File: src/rtl/ctrl_issue_seq.sv
// ctrl_issue_seq: issue sequencer between the control decoder and execute.
// Holds one decoded instruction in a registered issue slot, stretches mul/div
// over MUL_CYC/DIV_CYC cycles, squashes illegal encodings, drops the slot on a
// branch/jump flush and parks the core after a halt (opcode 15) issues.
// Optional feature macro: CTRL_ISSUE_PERF_EN adds saturating perf counters
// perf_issued (legal accepts) and perf_stall (offered but not accepted, not
// halted). With the macro undefined neither the ports nor the counters exist.

module ctrl_issue_seq #(
  parameter int CTRL_W  = 14,
  parameter int MUL_CYC = 4,
  parameter int DIV_CYC = 16
) (
  input  logic              clk,
  input  logic              rst,
  input  logic              in_valid,
  output logic              in_ready,
  input  logic [3:0]        in_opcode,
  input  logic [3:0]        in_funct,
  input  logic [CTRL_W-1:0] in_ctrl,
  input  logic              flush,
  output logic              ex_valid,
  output logic              ex_last,
  output logic [3:0]        ex_opcode,
  output logic [3:0]        ex_funct,
  output logic [CTRL_W-1:0] ex_ctrl,
  output logic              illegal,
  output logic              halted
`ifdef CTRL_ISSUE_PERF_EN
  ,
  output logic [15:0]       perf_issued,
  output logic [15:0]       perf_stall
`endif
);

  // Remaining-cycle counter reload values; a 1-cycle op reloads 0.
  localparam logic [3:0] MUL_LOAD = 4'(MUL_CYC - 1);
  localparam logic [3:0] DIV_LOAD = 4'(DIV_CYC - 1);

  localparam logic [3:0] OP_ALU  = 4'd0;
  localparam logic [3:0] OP_HALT = 4'd15;
  localparam logic [3:0] FN_MUL  = 4'b0100;
  localparam logic [3:0] FN_DIV  = 4'b1000;

  typedef enum logic [1:0] {
    ST_EMPTY  = 2'd0,
    ST_EXEC   = 2'd1,
    ST_MULTI  = 2'd2,
    ST_HALTED = 2'd3
  } state_t;

  state_t              state_q, state_d;
  logic [3:0]          cnt_q, cnt_d;
  logic                ex_valid_q, ex_valid_d;
  logic [3:0]          ex_opcode_q, ex_opcode_d;
  logic [3:0]          ex_funct_q, ex_funct_d;
  logic [CTRL_W-1:0]   ex_ctrl_q, ex_ctrl_d;
  logic                illegal_q, illegal_d;
  logic                halted_q, halted_d;

  logic                in_ready_s;
  logic                accept_s;
  logic                legal_s;
  logic                halt_issuing_s;
  logic                issue_s;

  // Legal encoding table: opcode 0 is further qualified by functcode.
  function automatic logic is_legal(input logic [3:0] op, input logic [3:0] fn);
    logic ok;
    ok = 1'b0;
    case (op)
      4'd0: begin
        case (fn)
          4'b0000, 4'b0001, 4'b0100,
          4'b1000, 4'b1110, 4'b1111: ok = 1'b1;
          default:                   ok = 1'b0;
        endcase
      end
      4'd1, 4'd2, 4'd4, 4'd5, 4'd6, 4'd8,
      4'd9, 4'd10, 4'd11, 4'd12, 4'd15: ok = 1'b1;
      default:                          ok = 1'b0;
    endcase
    return ok;
  endfunction

  // Cycles left after the first execute cycle for the offered instruction.
  function automatic logic [3:0] cnt_load(input logic [3:0] op, input logic [3:0] fn);
    logic [3:0] ld;
    ld = 4'd0;
    if (op == OP_ALU && fn == FN_MUL) begin
      ld = MUL_LOAD;
    end else if (op == OP_ALU && fn == FN_DIV) begin
      ld = DIV_LOAD;
    end else begin
      ld = 4'd0;
    end
    return ld;
  endfunction

  // Handshake and slot-status decode shared by next-state and counters.
  always_comb begin
    in_ready_s     = !rst && !flush && (state_q != ST_HALTED) && (cnt_q == 4'd0);
    accept_s       = in_valid && in_ready_s;
    legal_s        = is_legal(in_opcode, in_funct);
    // A halt in its single issue cycle parks the core on the next edge; that
    // transition wins over anything offered in the same cycle.
    halt_issuing_s = ex_valid_q && (cnt_q == 4'd0) && (ex_opcode_q == OP_HALT)
                     && (state_q != ST_HALTED);
    issue_s        = accept_s && legal_s && !halt_issuing_s;
  end

  // Issue-slot next state: halted > flush > halt parking > accept > countdown > drain.
  always_comb begin
    state_d     = state_q;
    cnt_d       = cnt_q;
    ex_valid_d  = ex_valid_q;
    ex_opcode_d = ex_opcode_q;
    ex_funct_d  = ex_funct_q;
    ex_ctrl_d   = ex_ctrl_q;
    illegal_d   = 1'b0;
    halted_d    = halted_q;

    if (state_q == ST_HALTED) begin
      // Parked until reset; flush and inputs are ignored.
      ex_valid_d = 1'b0;
      cnt_d      = 4'd0;
      halted_d   = 1'b1;
    end else if (flush) begin
      ex_valid_d = 1'b0;
      cnt_d      = 4'd0;
      state_d    = ST_EMPTY;
    end else if (halt_issuing_s) begin
      ex_valid_d = 1'b0;
      cnt_d      = 4'd0;
      halted_d   = 1'b1;
      state_d    = ST_HALTED;
    end else if (accept_s) begin
      if (legal_s) begin
        ex_valid_d  = 1'b1;
        ex_opcode_d = in_opcode;
        ex_funct_d  = in_funct;
        ex_ctrl_d   = in_ctrl;
        cnt_d       = cnt_load(in_opcode, in_funct);
        if (cnt_load(in_opcode, in_funct) != 4'd0) begin
          state_d = ST_MULTI;
        end else begin
          state_d = ST_EXEC;
        end
      end else begin
        // Squash: the slot becomes a bubble and the pulse reports it.
        ex_valid_d  = 1'b0;
        ex_opcode_d = 4'd0;
        ex_funct_d  = 4'd0;
        ex_ctrl_d   = {CTRL_W{1'b0}};
        cnt_d       = 4'd0;
        illegal_d   = 1'b1;
        state_d     = ST_EMPTY;
      end
    end else if (cnt_q != 4'd0) begin
      // Multi-cycle op keeps its slot contents; only the counter moves.
      cnt_d = cnt_q - 4'd1;
      if (cnt_q == 4'd1) begin
        state_d = ST_EXEC;
      end else begin
        state_d = ST_MULTI;
      end
    end else begin
      ex_valid_d = 1'b0;
      state_d    = ST_EMPTY;
    end
  end

  // Issue-slot registers with synchronous reset.
  always_ff @(posedge clk) begin
    if (rst) begin
      state_q     <= ST_EMPTY;
      cnt_q       <= 4'd0;
      ex_valid_q  <= 1'b0;
      ex_opcode_q <= 4'd0;
      ex_funct_q  <= 4'd0;
      ex_ctrl_q   <= {CTRL_W{1'b0}};
      illegal_q   <= 1'b0;
      halted_q    <= 1'b0;
    end else begin
      state_q     <= state_d;
      cnt_q       <= cnt_d;
      ex_valid_q  <= ex_valid_d;
      ex_opcode_q <= ex_opcode_d;
      ex_funct_q  <= ex_funct_d;
      ex_ctrl_q   <= ex_ctrl_d;
      illegal_q   <= illegal_d;
      halted_q    <= halted_d;
    end
  end

`ifdef CTRL_ISSUE_PERF_EN
  logic [15:0] perf_issued_q, perf_issued_d;
  logic [15:0] perf_stall_q, perf_stall_d;

  // Saturating event counters for issued instructions and stalled offers.
  always_comb begin
    perf_issued_d = perf_issued_q;
    perf_stall_d  = perf_stall_q;
    if (issue_s && (perf_issued_q != 16'hFFFF)) begin
      perf_issued_d = perf_issued_q + 16'd1;
    end else begin
      perf_issued_d = perf_issued_q;
    end
    if (in_valid && !in_ready_s && !halted_q && (perf_stall_q != 16'hFFFF)) begin
      perf_stall_d = perf_stall_q + 16'd1;
    end else begin
      perf_stall_d = perf_stall_q;
    end
  end

  // Perf counter registers, cleared by reset.
  always_ff @(posedge clk) begin
    if (rst) begin
      perf_issued_q <= 16'd0;
      perf_stall_q  <= 16'd0;
    end else begin
      perf_issued_q <= perf_issued_d;
      perf_stall_q  <= perf_stall_d;
    end
  end

  assign perf_issued = perf_issued_q;
  assign perf_stall  = perf_stall_q;
`else
  logic unused_issue_s;
  assign unused_issue_s = issue_s;
`endif

  assign in_ready  = in_ready_s;
  assign ex_last   = ex_valid_q && (cnt_q == 4'd0);
  assign ex_valid  = ex_valid_q;
  assign ex_opcode = ex_opcode_q;
  assign ex_funct  = ex_funct_q;
  assign ex_ctrl   = ex_ctrl_q;
  assign illegal   = illegal_q;
  assign halted    = halted_q;

endmodule

File: config.mk
export PLATFORM = ihp-sg13g2
export DESIGN_NAME = ctrl_issue_seq
export DESIGN_NICKNAME = d
export VERILOG_FILES = /design/src/rtl/ctrl_issue_seq.sv
export SDC_FILE = /design/constraint.sdc
export NUM_CORES = 1
export LEC_CHECK = 0
export BUFFER_PORTS_ARGS = -buffer_cell sg13g2_buf_2
export CAP_MARGIN = 5
export CORE_UTILIZATION = 56
export CTS_CLUSTER_SIZE = 4
export DETAILED_ROUTE_END_ITERATION = 6
export GPL_ROUTABILITY_DRIVEN = 0
export PLACE_DENSITY = 0.95
export SLEW_MARGIN = 20
export SYNTH_ARGS = -nofsm -noshare
export SYNTH_HDL_FRONTEND = slang
export SYNTH_SLANG_ARGS = --single-unit
File: constraint.sdc
create_clock -name clk -period 2 [get_ports clk]
set_input_delay 0.6 -clock clk [delete_from_list [all_inputs] [get_ports clk]]
set_output_delay 0.6 -clock clk [all_outputs]
set_load 0.005 [all_outputs]
File: ihp-sg13g2_excerpts/config.mk
# Some lines of ihp-sg13g2/config.mk
# A value set with ?= is a default, which the design's own settings replace.
export DONT_USE_CELLS += \
sg13g2_lgcp_1 \
sg13g2_sighold \
sg13g2_slgcp_1 \
sg13g2_dfrbp_2
export IO_PLACER_V ?= Metal2
export IO_PLACER_H ?= Metal3
export CORE_MARGIN ?= 17.5
export PLACE_DENSITY ?= 0.65
export MIN_ROUTING_LAYER    ?= Metal2
export MAX_ROUTING_LAYER    ?= Metal5
File: ihp-sg13g2_excerpts/tech.lef
# Some lines of ihp-sg13g2/lef/sg13g2_tech.lef
LAYER Metal2
  TYPE ROUTING ;
  DIRECTION VERTICAL ;
  PITCH 0.48 ;
  WIDTH 0.20 ;
END Metal2
LAYER Metal3
  TYPE ROUTING ;
  DIRECTION HORIZONTAL ;
  PITCH 0.42 ;
  WIDTH 0.20 ;
END Metal3
LAYER Metal4
  TYPE ROUTING ;
  DIRECTION VERTICAL ;
  PITCH 0.48 ;
  WIDTH 0.20 ;
END Metal4
LAYER Metal5
  TYPE ROUTING ;
  DIRECTION HORIZONTAL ;
  PITCH 0.42 ;
  WIDTH 0.20 ;
END Metal5
# Some lines of ihp-sg13g2/lef/sg13g2_stdcell.lef
SITE CoreSite
  CLASS CORE ;
  SIZE 0.48 BY 3.78 ;
END CoreSite
File: ihp-sg13g2_excerpts/setRC.tcl
# Some lines of ihp-sg13g2/setRC.tcl
# Resistance in kohm and capacitance in pF, per um of wire. Final timing uses extracted values instead.
set_layer_rc -layer Metal2 -resistance 2.53519E-03 -capacitance 1.69121E-04
set_layer_rc -layer Metal3 -resistance 1.54329E-03 -capacitance 1.82832E-04
set_layer_rc -layer Metal4 -resistance 6.31424E-04 -capacitance 1.66454E-04
set_layer_rc -layer Metal5 -resistance 6.84051E-04 -capacitance 8.57431E-05
set_wire_rc -signal -resistance 2.07259E-03 -capacitance 1.73072E-04
set_wire_rc -clock -resistance 2.48603E-03 -capacitance 1.44812E-04
File: ihp-sg13g2_excerpts/cells.lib
/* Parts of the Liberty data used for synthesis and timing (excerpt, values as in the source).
   Cells: for some kinds of gate, the type with the most instances after synthesis. It also covers
   part of the worst setup path after synthesis. Delay tables are given for some arcs of that path,
   cut to the rows and columns near its slews and loads. Further tables are examples, with their
   first few index points only. Everything else is left out. */
/* ihp-sg13g2/lib/sg13g2_stdcell_typ_1p20V_25C.lib */
library (sg13g2_stdcell_typ_1p20V_25C) {
  delay_model : table_lookup;
  capacitive_load_unit (1,pf);
  leakage_power_unit : "1pW";
  time_unit : "1ns";
  voltage_unit : "1V";
  input_threshold_pct_fall : 50;
  input_threshold_pct_rise : 50;
  nom_temperature : 25;
  nom_voltage : 1.2;
  output_threshold_pct_fall : 50;
  output_threshold_pct_rise : 50;
  slew_lower_threshold_pct_fall : 20;
  slew_lower_threshold_pct_rise : 20;
  slew_upper_threshold_pct_fall : 80;
  slew_upper_threshold_pct_rise : 80;
  operating_conditions (sg13g2_stdcell_typ_1p20V_25C) {
    process : 1;
    temperature : 25;
    voltage : 1.2;
  }
  power_lut_template (POWER_7x7ds1) {
    variable_1 : input_transition_time;
    variable_2 : total_output_net_capacitance;
  }
  lu_table_template (TIMING_DELAY_7x7ds1) {
    variable_1 : input_net_transition;
    variable_2 : total_output_net_capacitance;
  }
  power_lut_template (passive_POWER_7x1ds1) {
    variable_1 : input_transition_time;
  }
  cell (sg13g2_and2_1) {
    area : 9.072;
    cell_leakage_power : 137.61;
    pin (X) {
      direction : "output";
      function : "(A*B)";
      max_capacitance : 0.3;
      timing () {
        related_pin : "B";
        timing_sense : positive_unate;
        timing_type : combinational;
        cell_rise (TIMING_DELAY_7x7ds1) {
          index_1 ("0.0186, 0.0966, 0.174");
          index_2 ("0.001, 0.0234");
          values ( \
            "0.0708644, 0.139707", \
            "0.101782, 0.171414", \
            "0.12286, 0.19369" \
          );
        }
      }
    }
    pin (A) {
      direction : "input";
      capacitance : 0.00254256;
    }
    pin (B) {
      direction : "input";
      capacitance : 0.00253612;
    }
  }
  cell (sg13g2_dfrbpq_1) {
    area : 48.9888;
    cell_leakage_power : 510.516;
    pin (Q) {
      direction : "output";
      function : "IQ";
      max_capacitance : 0.3;
    }
    pin (CLK) {
      direction : "input";
      capacitance : 0.00276968;
      internal_power () {
        rise_power (passive_POWER_7x1ds1) {
          index_1 ("0.0186, 0.0966, 0.174");
          values ( \
            "0.0110468, 0.0106605, 0.0106869" \
          );
        }
      }
    }
    pin (D) {
      direction : "input";
      capacitance : 0.00141962;
    }
    pin (RESET_B) {
      direction : "input";
      capacitance : 0.00508666;
    }
    ff (IQ,IQN) {
      clear : "RESET_B'";
      clocked_on : "CLK";
      next_state : "D";
    }
  }
  cell (sg13g2_nand3b_1) {
    area : 12.7008;
    cell_leakage_power : 134.524;
    pin (Y) {
      direction : "output";
      function : "!(!A_N*B*C)";
      max_capacitance : 0.3;
      internal_power () {
        related_pin : "C";
        rise_power (POWER_7x7ds1) {
          index_1 ("0.0186, 0.0966, 0.174");
          index_2 ("0.001, 0.0234");
          values ( \
            "0.0024699, 0.00248709", \
            "0.00226343, 0.00238221", \
            "0.00232985, 0.00232263" \
          );
        }
      }
    }
    pin (A_N) {
      direction : "input";
      capacitance : 0.00222256;
    }
    pin (B) {
      direction : "input";
      capacitance : 0.00297309;
    }
    pin (C) {
      direction : "input";
      capacitance : 0.00298984;
    }
  }
  cell (sg13g2_nor2_1) {
    area : 7.2576;
    pin (Y) {
      direction : "output";
      function : "!(A+B)";
      max_capacitance : 0.3;
      timing () {
        related_pin : "A";
        timing_sense : negative_unate;
        timing_type : combinational;
        cell_rise (TIMING_DELAY_7x7ds1) {
          index_1 ("0.0186, 0.0966");
          index_2 ("0.001, 0.0234, 0.039");
          values ( \
            "0.0419479, 0.172917, 0.262696", \
            "0.0656106, 0.20404, 0.294121" \
          );
        }
      }
    }
    pin (A) {
      direction : "input";
      capacitance : 0.00304068;
    }
    pin (B) {
      direction : "input";
      capacitance : 0.00291906;
    }
  }
  cell (sg13g2_o21ai_1) {
    area : 9.072;
    cell_leakage_power : 126.64;
    pin (Y) {
      direction : "output";
      function : "!((A1+A2)*B1)";
      max_capacitance : 0.3;
    }
    pin (A1) {
      direction : "input";
      capacitance : 0.00337155;
    }
    pin (A2) {
      direction : "input";
      capacitance : 0.0033406;
    }
    pin (B1) {
      direction : "input";
      capacitance : 0.00320963;
    }
  }
}
The excerpt's cells in the synthesized netlist
{"lib_cell": "dfrbpq_1", "n": 31, "total_area_um2": 1518.7}
{"lib_cell": "o21ai_1", "n": 29, "total_area_um2": 263.1}
{"lib_cell": "nand3b_1", "n": 26, "total_area_um2": 330.2}
{"lib_cell": "and2_1", "n": 8, "total_area_um2": 72.6}
{"lib_cell": "nor2_1", "n": 8, "total_area_um2": 58.1}
{"lib_cell": "other types (22)", "n": 71, "total_area_um2": 727.5}
{"lib_cell": "all cells", "n": 173, "total_area_um2": 2970.1}

Slew, load and delay along the worst setup path after synthesis
OpenSTA, ideal clock, no wires.
{"block": "synth_launch", "kind": "in2out", "port_arrival_ns": 0.6000}
{"lib_cell": "nor2_1", "pins": "A to Y", "edges": "fall to rise", "input_transition_ns": 0.0000, "fanout": 2, "output_load_pF": 0.0057, "cell_delay_ns": 0.0635, "t_out_ns": 0.6635}
{"lib_cell": "and2_1", "pins": "B to X", "edges": "rise to rise", "input_transition_ns": 0.0632, "fanout": 4, "output_load_pF": 0.0115, "cell_delay_ns": 0.1211, "t_out_ns": 0.7846}
{"lib_cell": "and2_1", "pins": "B to X", "edges": "rise to rise", "input_transition_ns": 0.0602, "fanout": 1, "output_load_pF": 0.0050, "cell_delay_ns": 0.0997, "t_out_ns": 0.8843}
{"block": "synth_path_end", "t_arrival_ns": 0.8843, "t_required_ns": 1.4000, "slack_ns": 0.5157}

==> results.sh <==
export IMPL_cts_max_path_buffers=2
export IMPL_hold_buffers=0
export IMPL_reg2reg_from="cnt_q[2]$_SDFFE_PP0P_"
export IMPL_count_of_cell_types_in_the_netlist=27
export IMPL_crit_end="in_ready"
export IMPL_row_count=18
export IMPL_worst_ir_drop_vdd_v=0.00878
export IMPL_crit_type="in -> out"
export IMPL_gr_total_overflow=0
export IMPL_delay_of_the_slowest_cell_on_the_worst_path_ns=0.15
export IMPL_start_util_pct=60.2
export IMPL_max_cap_violations=0
export IMPL_area_of_the_multi_input_gates_um2=1260
export IMPL_largest_net_degree_at_the_start_of_global_routing=9
export IMPL_cts_htree_levels=3
export IMPL_die_width_um=108
export IMPL_insertion_delay_ns=0.22
export IMPL_postSynthRegisterBits=31
export IMPL_maxSlewHeadroom_pct=85.5
export IMPL_synth_area_um2=2970
export IMPL_timing_critical_path_fanout_max=4
export IMPL_worst_hold_start="ex_ctrl[6]$_SDFFE_PP0P_"
export IMPL_period_utilization_post_route_pct=84.9
export IMPL_clock_slew_seen_by_the_registers_of_the_worst_setup_and_hold_paths_ns=0.03
export IMPL_synth_area_leader="sg13g2_dfrbpq_1"
export IMPL_maxClockFrequency_mhz=589
export IMPL_synth_top_area_share_pct=51.1
export IMPL_vias=1441
export IMPL_root_buffer="sg13g2_buf_4"
export IMPL_placedCellCount=259
export IMPL_path_depth=5
export IMPL_floorplan_die_height_um=108
export IMPL_syn_inst=173
export IMPL_crit_path_cell_chain="buf_2 -> nor2_1 -> and2_1 -> and2_1 -> buf_2"
export IMPL_crit_slowest_cell="sg13g2_and2_1"
export IMPL_run_status="complete, no violations"
export IMPL_worst_r2r_endpoint="ex_ctrl[3]$_SDFFE_PP0P_"
export IMPL_final_util_pct=76.0
export IMPL_post_layout_nonfiller_instances=269
export IMPL_synth_warning_count=1
export IMPL_end_kind="output port"
export IMPL_postCtsSetupBuffers=0
export IMPL_syn_area_per_cell_um2=17.2
export IMPL_yosysMostFrequentCell="sg13g2_dfrbpq_1"
export IMPL_setup_failing_eps_final=0
export IMPL_cts_tree="done"
export IMPL_totalNegativeSetupSlack_ns=0
export IMPL_area_delta_synth_final_pct=26.1
export IMPL_numClockSinks=31
export IMPL_post_cts_resized_instances=0
export IMPL_worst_path_buffer_plus_inverter_count=2
export IMPL_commonest_cells_in_the_netlist="sg13g2_dfrbpq_1 (31), sg13g2_o21ai_1 (29), sg13g2_nand3b_1 (26)"
export IMPL_finalNetCount=296
export IMPL_cp_data_arrival_time_ns=1.10
export IMPL_antenna_diode_count=0
export IMPL_leakage_nw=92.7
export IMPL_detailedPlacementHpwl_um=4750
export IMPL_min_path_type="reg -> reg"
export IMPL_hold_violations=0
export IMPL_first_drt_iteration_drcs=74
export IMPL_final_max_slew_viol_count=0
export IMPL_detail_route_drc_violations=0
export IMPL_post_route_min_period_ns=1.70
export IMPL_die_area_um2=11600
export IMPL_global_route_wire_length_before_repair_um=9410
export IMPL_ant_nets=0
export IMPL_ys_flop_type="sg13g2_dfrbpq_1"
export IMPL_synth_seq_area_share_pct=51.1
export IMPL_grt_setup_unrepaired="no"
export IMPL_via_per_inst=5.36
export IMPL_crit_start="flush"
export IMPL_count_of_boundary_i_o_pins=53
export IMPL_timing_reg2reg_setup_slack_ns=0.53
export IMPL_aggregate_global_route_resource_usage_pct=7.63
export IMPL_critical_path_top_delay_family="simple AND/OR/NAND/NOR gates"
export IMPL_totalWireLength_um=5890
export IMPL_cp_required_ns=1.40
export IMPL_number_of_max_fanout_violations_in_the_final_report=0
export IMPL_finalClockSkew_ns=0.00345
export IMPL_grt_antenna_before_repair=0
export IMPL_post_layout_total_power_mw=1.32
export IMPL_core_region_area_um2=4930
export IMPL_p_per_area_nw_per_um2=351
export IMPL_timing_critical_path_from_type="input pin"
export IMPL_drive_gt1_share_pct=28.3
export IMPL_cts_buffers=9
export IMPL_max_slew_worst_pin_slew_ns=0.365
export IMPL_taps=0
export IMPL_synth_area_leaders="sg13g2_dfrbpq_1 (51%), sg13g2_nand3b_1 (11%), sg13g2_o21ai_1 (8.9%)"
export IMPL_timing_reg2reg_worst_path_depth=7
export IMPL_first_global_vias=1536
export IMPL_routed_wire_length_per_instance_um=21.9
export IMPL_io_buffers=52
export IMPL_drt_pass1_iterations=4
export IMPL_regArea_um2=1520
export IMPL_fillCellCount=236
[report_power, final]
group	internal [mW]	switching [mW]	total [mW]
clock	0.166	0.144	0.310
sequential	0.870	0.0109	0.881
combinational	0.0575	0.0669	0.124
total	1.09	0.222	1.32
[per-layer routing]
| metal | vias up | wire, µm | GRT usage (%) | part of all wire (%) |
|---|---|---|---|---|
| Metal1 | 783 | - | - | - |
| Metal2 | 629 | 3230 | 20.1 | 55 |
| Metal3 | 29 | 2520 | 11.5 | 43 |
| Metal4 | 0 | 141 | 0 | 2.4 |
| Metal5 | - | 0 | 0 | 0 |
[final cells by class]
class | instances | area share [%]
repair buffers | 67 | 15.5
inverters | 4 | 0.581
multi-input cells | 126 | 33.7
tie cells | 31 | 6.00
clock buffers | 9 | 3.49
clock inverters | 1 | 0.145
flip-flops and latches | 31 | 40.5
[worst min-delay path by stage]
stage	end	slack (ns)	cells after the start
floorplan	ex_ctrl[11]$_SDFFE_PP0P_	0.28	2
global placement	ex_funct[3]$_SDFFE_PP0P_	0.28	2
detailed placement	ex_funct[0]$_SDFFE_PP0P_	0.29	2
CTS	ex_ctrl[9]$_SDFFE_PP0P_	0.30	2
global route	ex_ctrl[13]$_SDFFE_PP0P_	0.32	2
finish	ex_ctrl[6]$_SDFFE_PP0P_	0.30	2
[logic make-up after synthesis]
kind of cell,count (synthesis),synth area share [%]
simple gates,85,29.3
buf+inv,15,6.11
flops,31,51.1
compound gates,39,12.3
xor+xnor,2,0.977
other cells,1,0.244
[through the flow]
step / setup slack (ns) / instance area, µm² / hold WS [ns]
2_1_floorplan: 0.516 / 3190 / 0.281
3_3_place_gp: 0.330 / 3610 / 0.283
3_5_place_dp: 0.290 / 3610 / 0.288
4_1_cts: 0.308 / 3750 / 0.301
5_1_grt: 0.257 / 3750 / 0.321
6_report: 0.301 / 3750 / 0.296
[layout by cell type, fill, tap and decap left out, types with 3 or more instances in the layout]
| cell type | synthesis | final |
|---|---|---|
| sg13g2_a21oi_1 | 7 | 7 |
| sg13g2_and2_1 | 8 | 8 |
| sg13g2_buf_1 | 5 | 14 |
| sg13g2_buf_2 | 0 | 53 |
| sg13g2_buf_4 | 2 | 9 |
| sg13g2_dfrbpq_1 | 31 | 31 |
| sg13g2_inv_1 | 4 | 5 |
| sg13g2_nand2_1 | 15 | 15 |
| sg13g2_nand2_2 | 10 | 10 |
| sg13g2_nand2b_1 | 3 | 3 |
| sg13g2_nand3b_1 | 26 | 26 |
| sg13g2_nor2_1 | 8 | 8 |
| sg13g2_nor3_1 | 3 | 3 |
| sg13g2_nor4_1 | 3 | 3 |
| sg13g2_o21ai_1 | 29 | 29 |
| sg13g2_tiehi | 1 | 31 |
[worst min-delay path: stages, from the launching register on]
cell,delay [ns]
sg13g2_dfrbpq_1,0.18
sg13g2_nand3b_1,0.05
sg13g2_o21ai_1,0.04
[state kept, by name, indices dropped and copies added, names as in the netlist]
name       cells
ex_opcode      4
cnt_q          4
ex_funct       4
state_q        2
illegal        1
halted         1
ex_ctrl       14
ex_valid       1
Note: power is estimated with default switching activity, not from simulation.
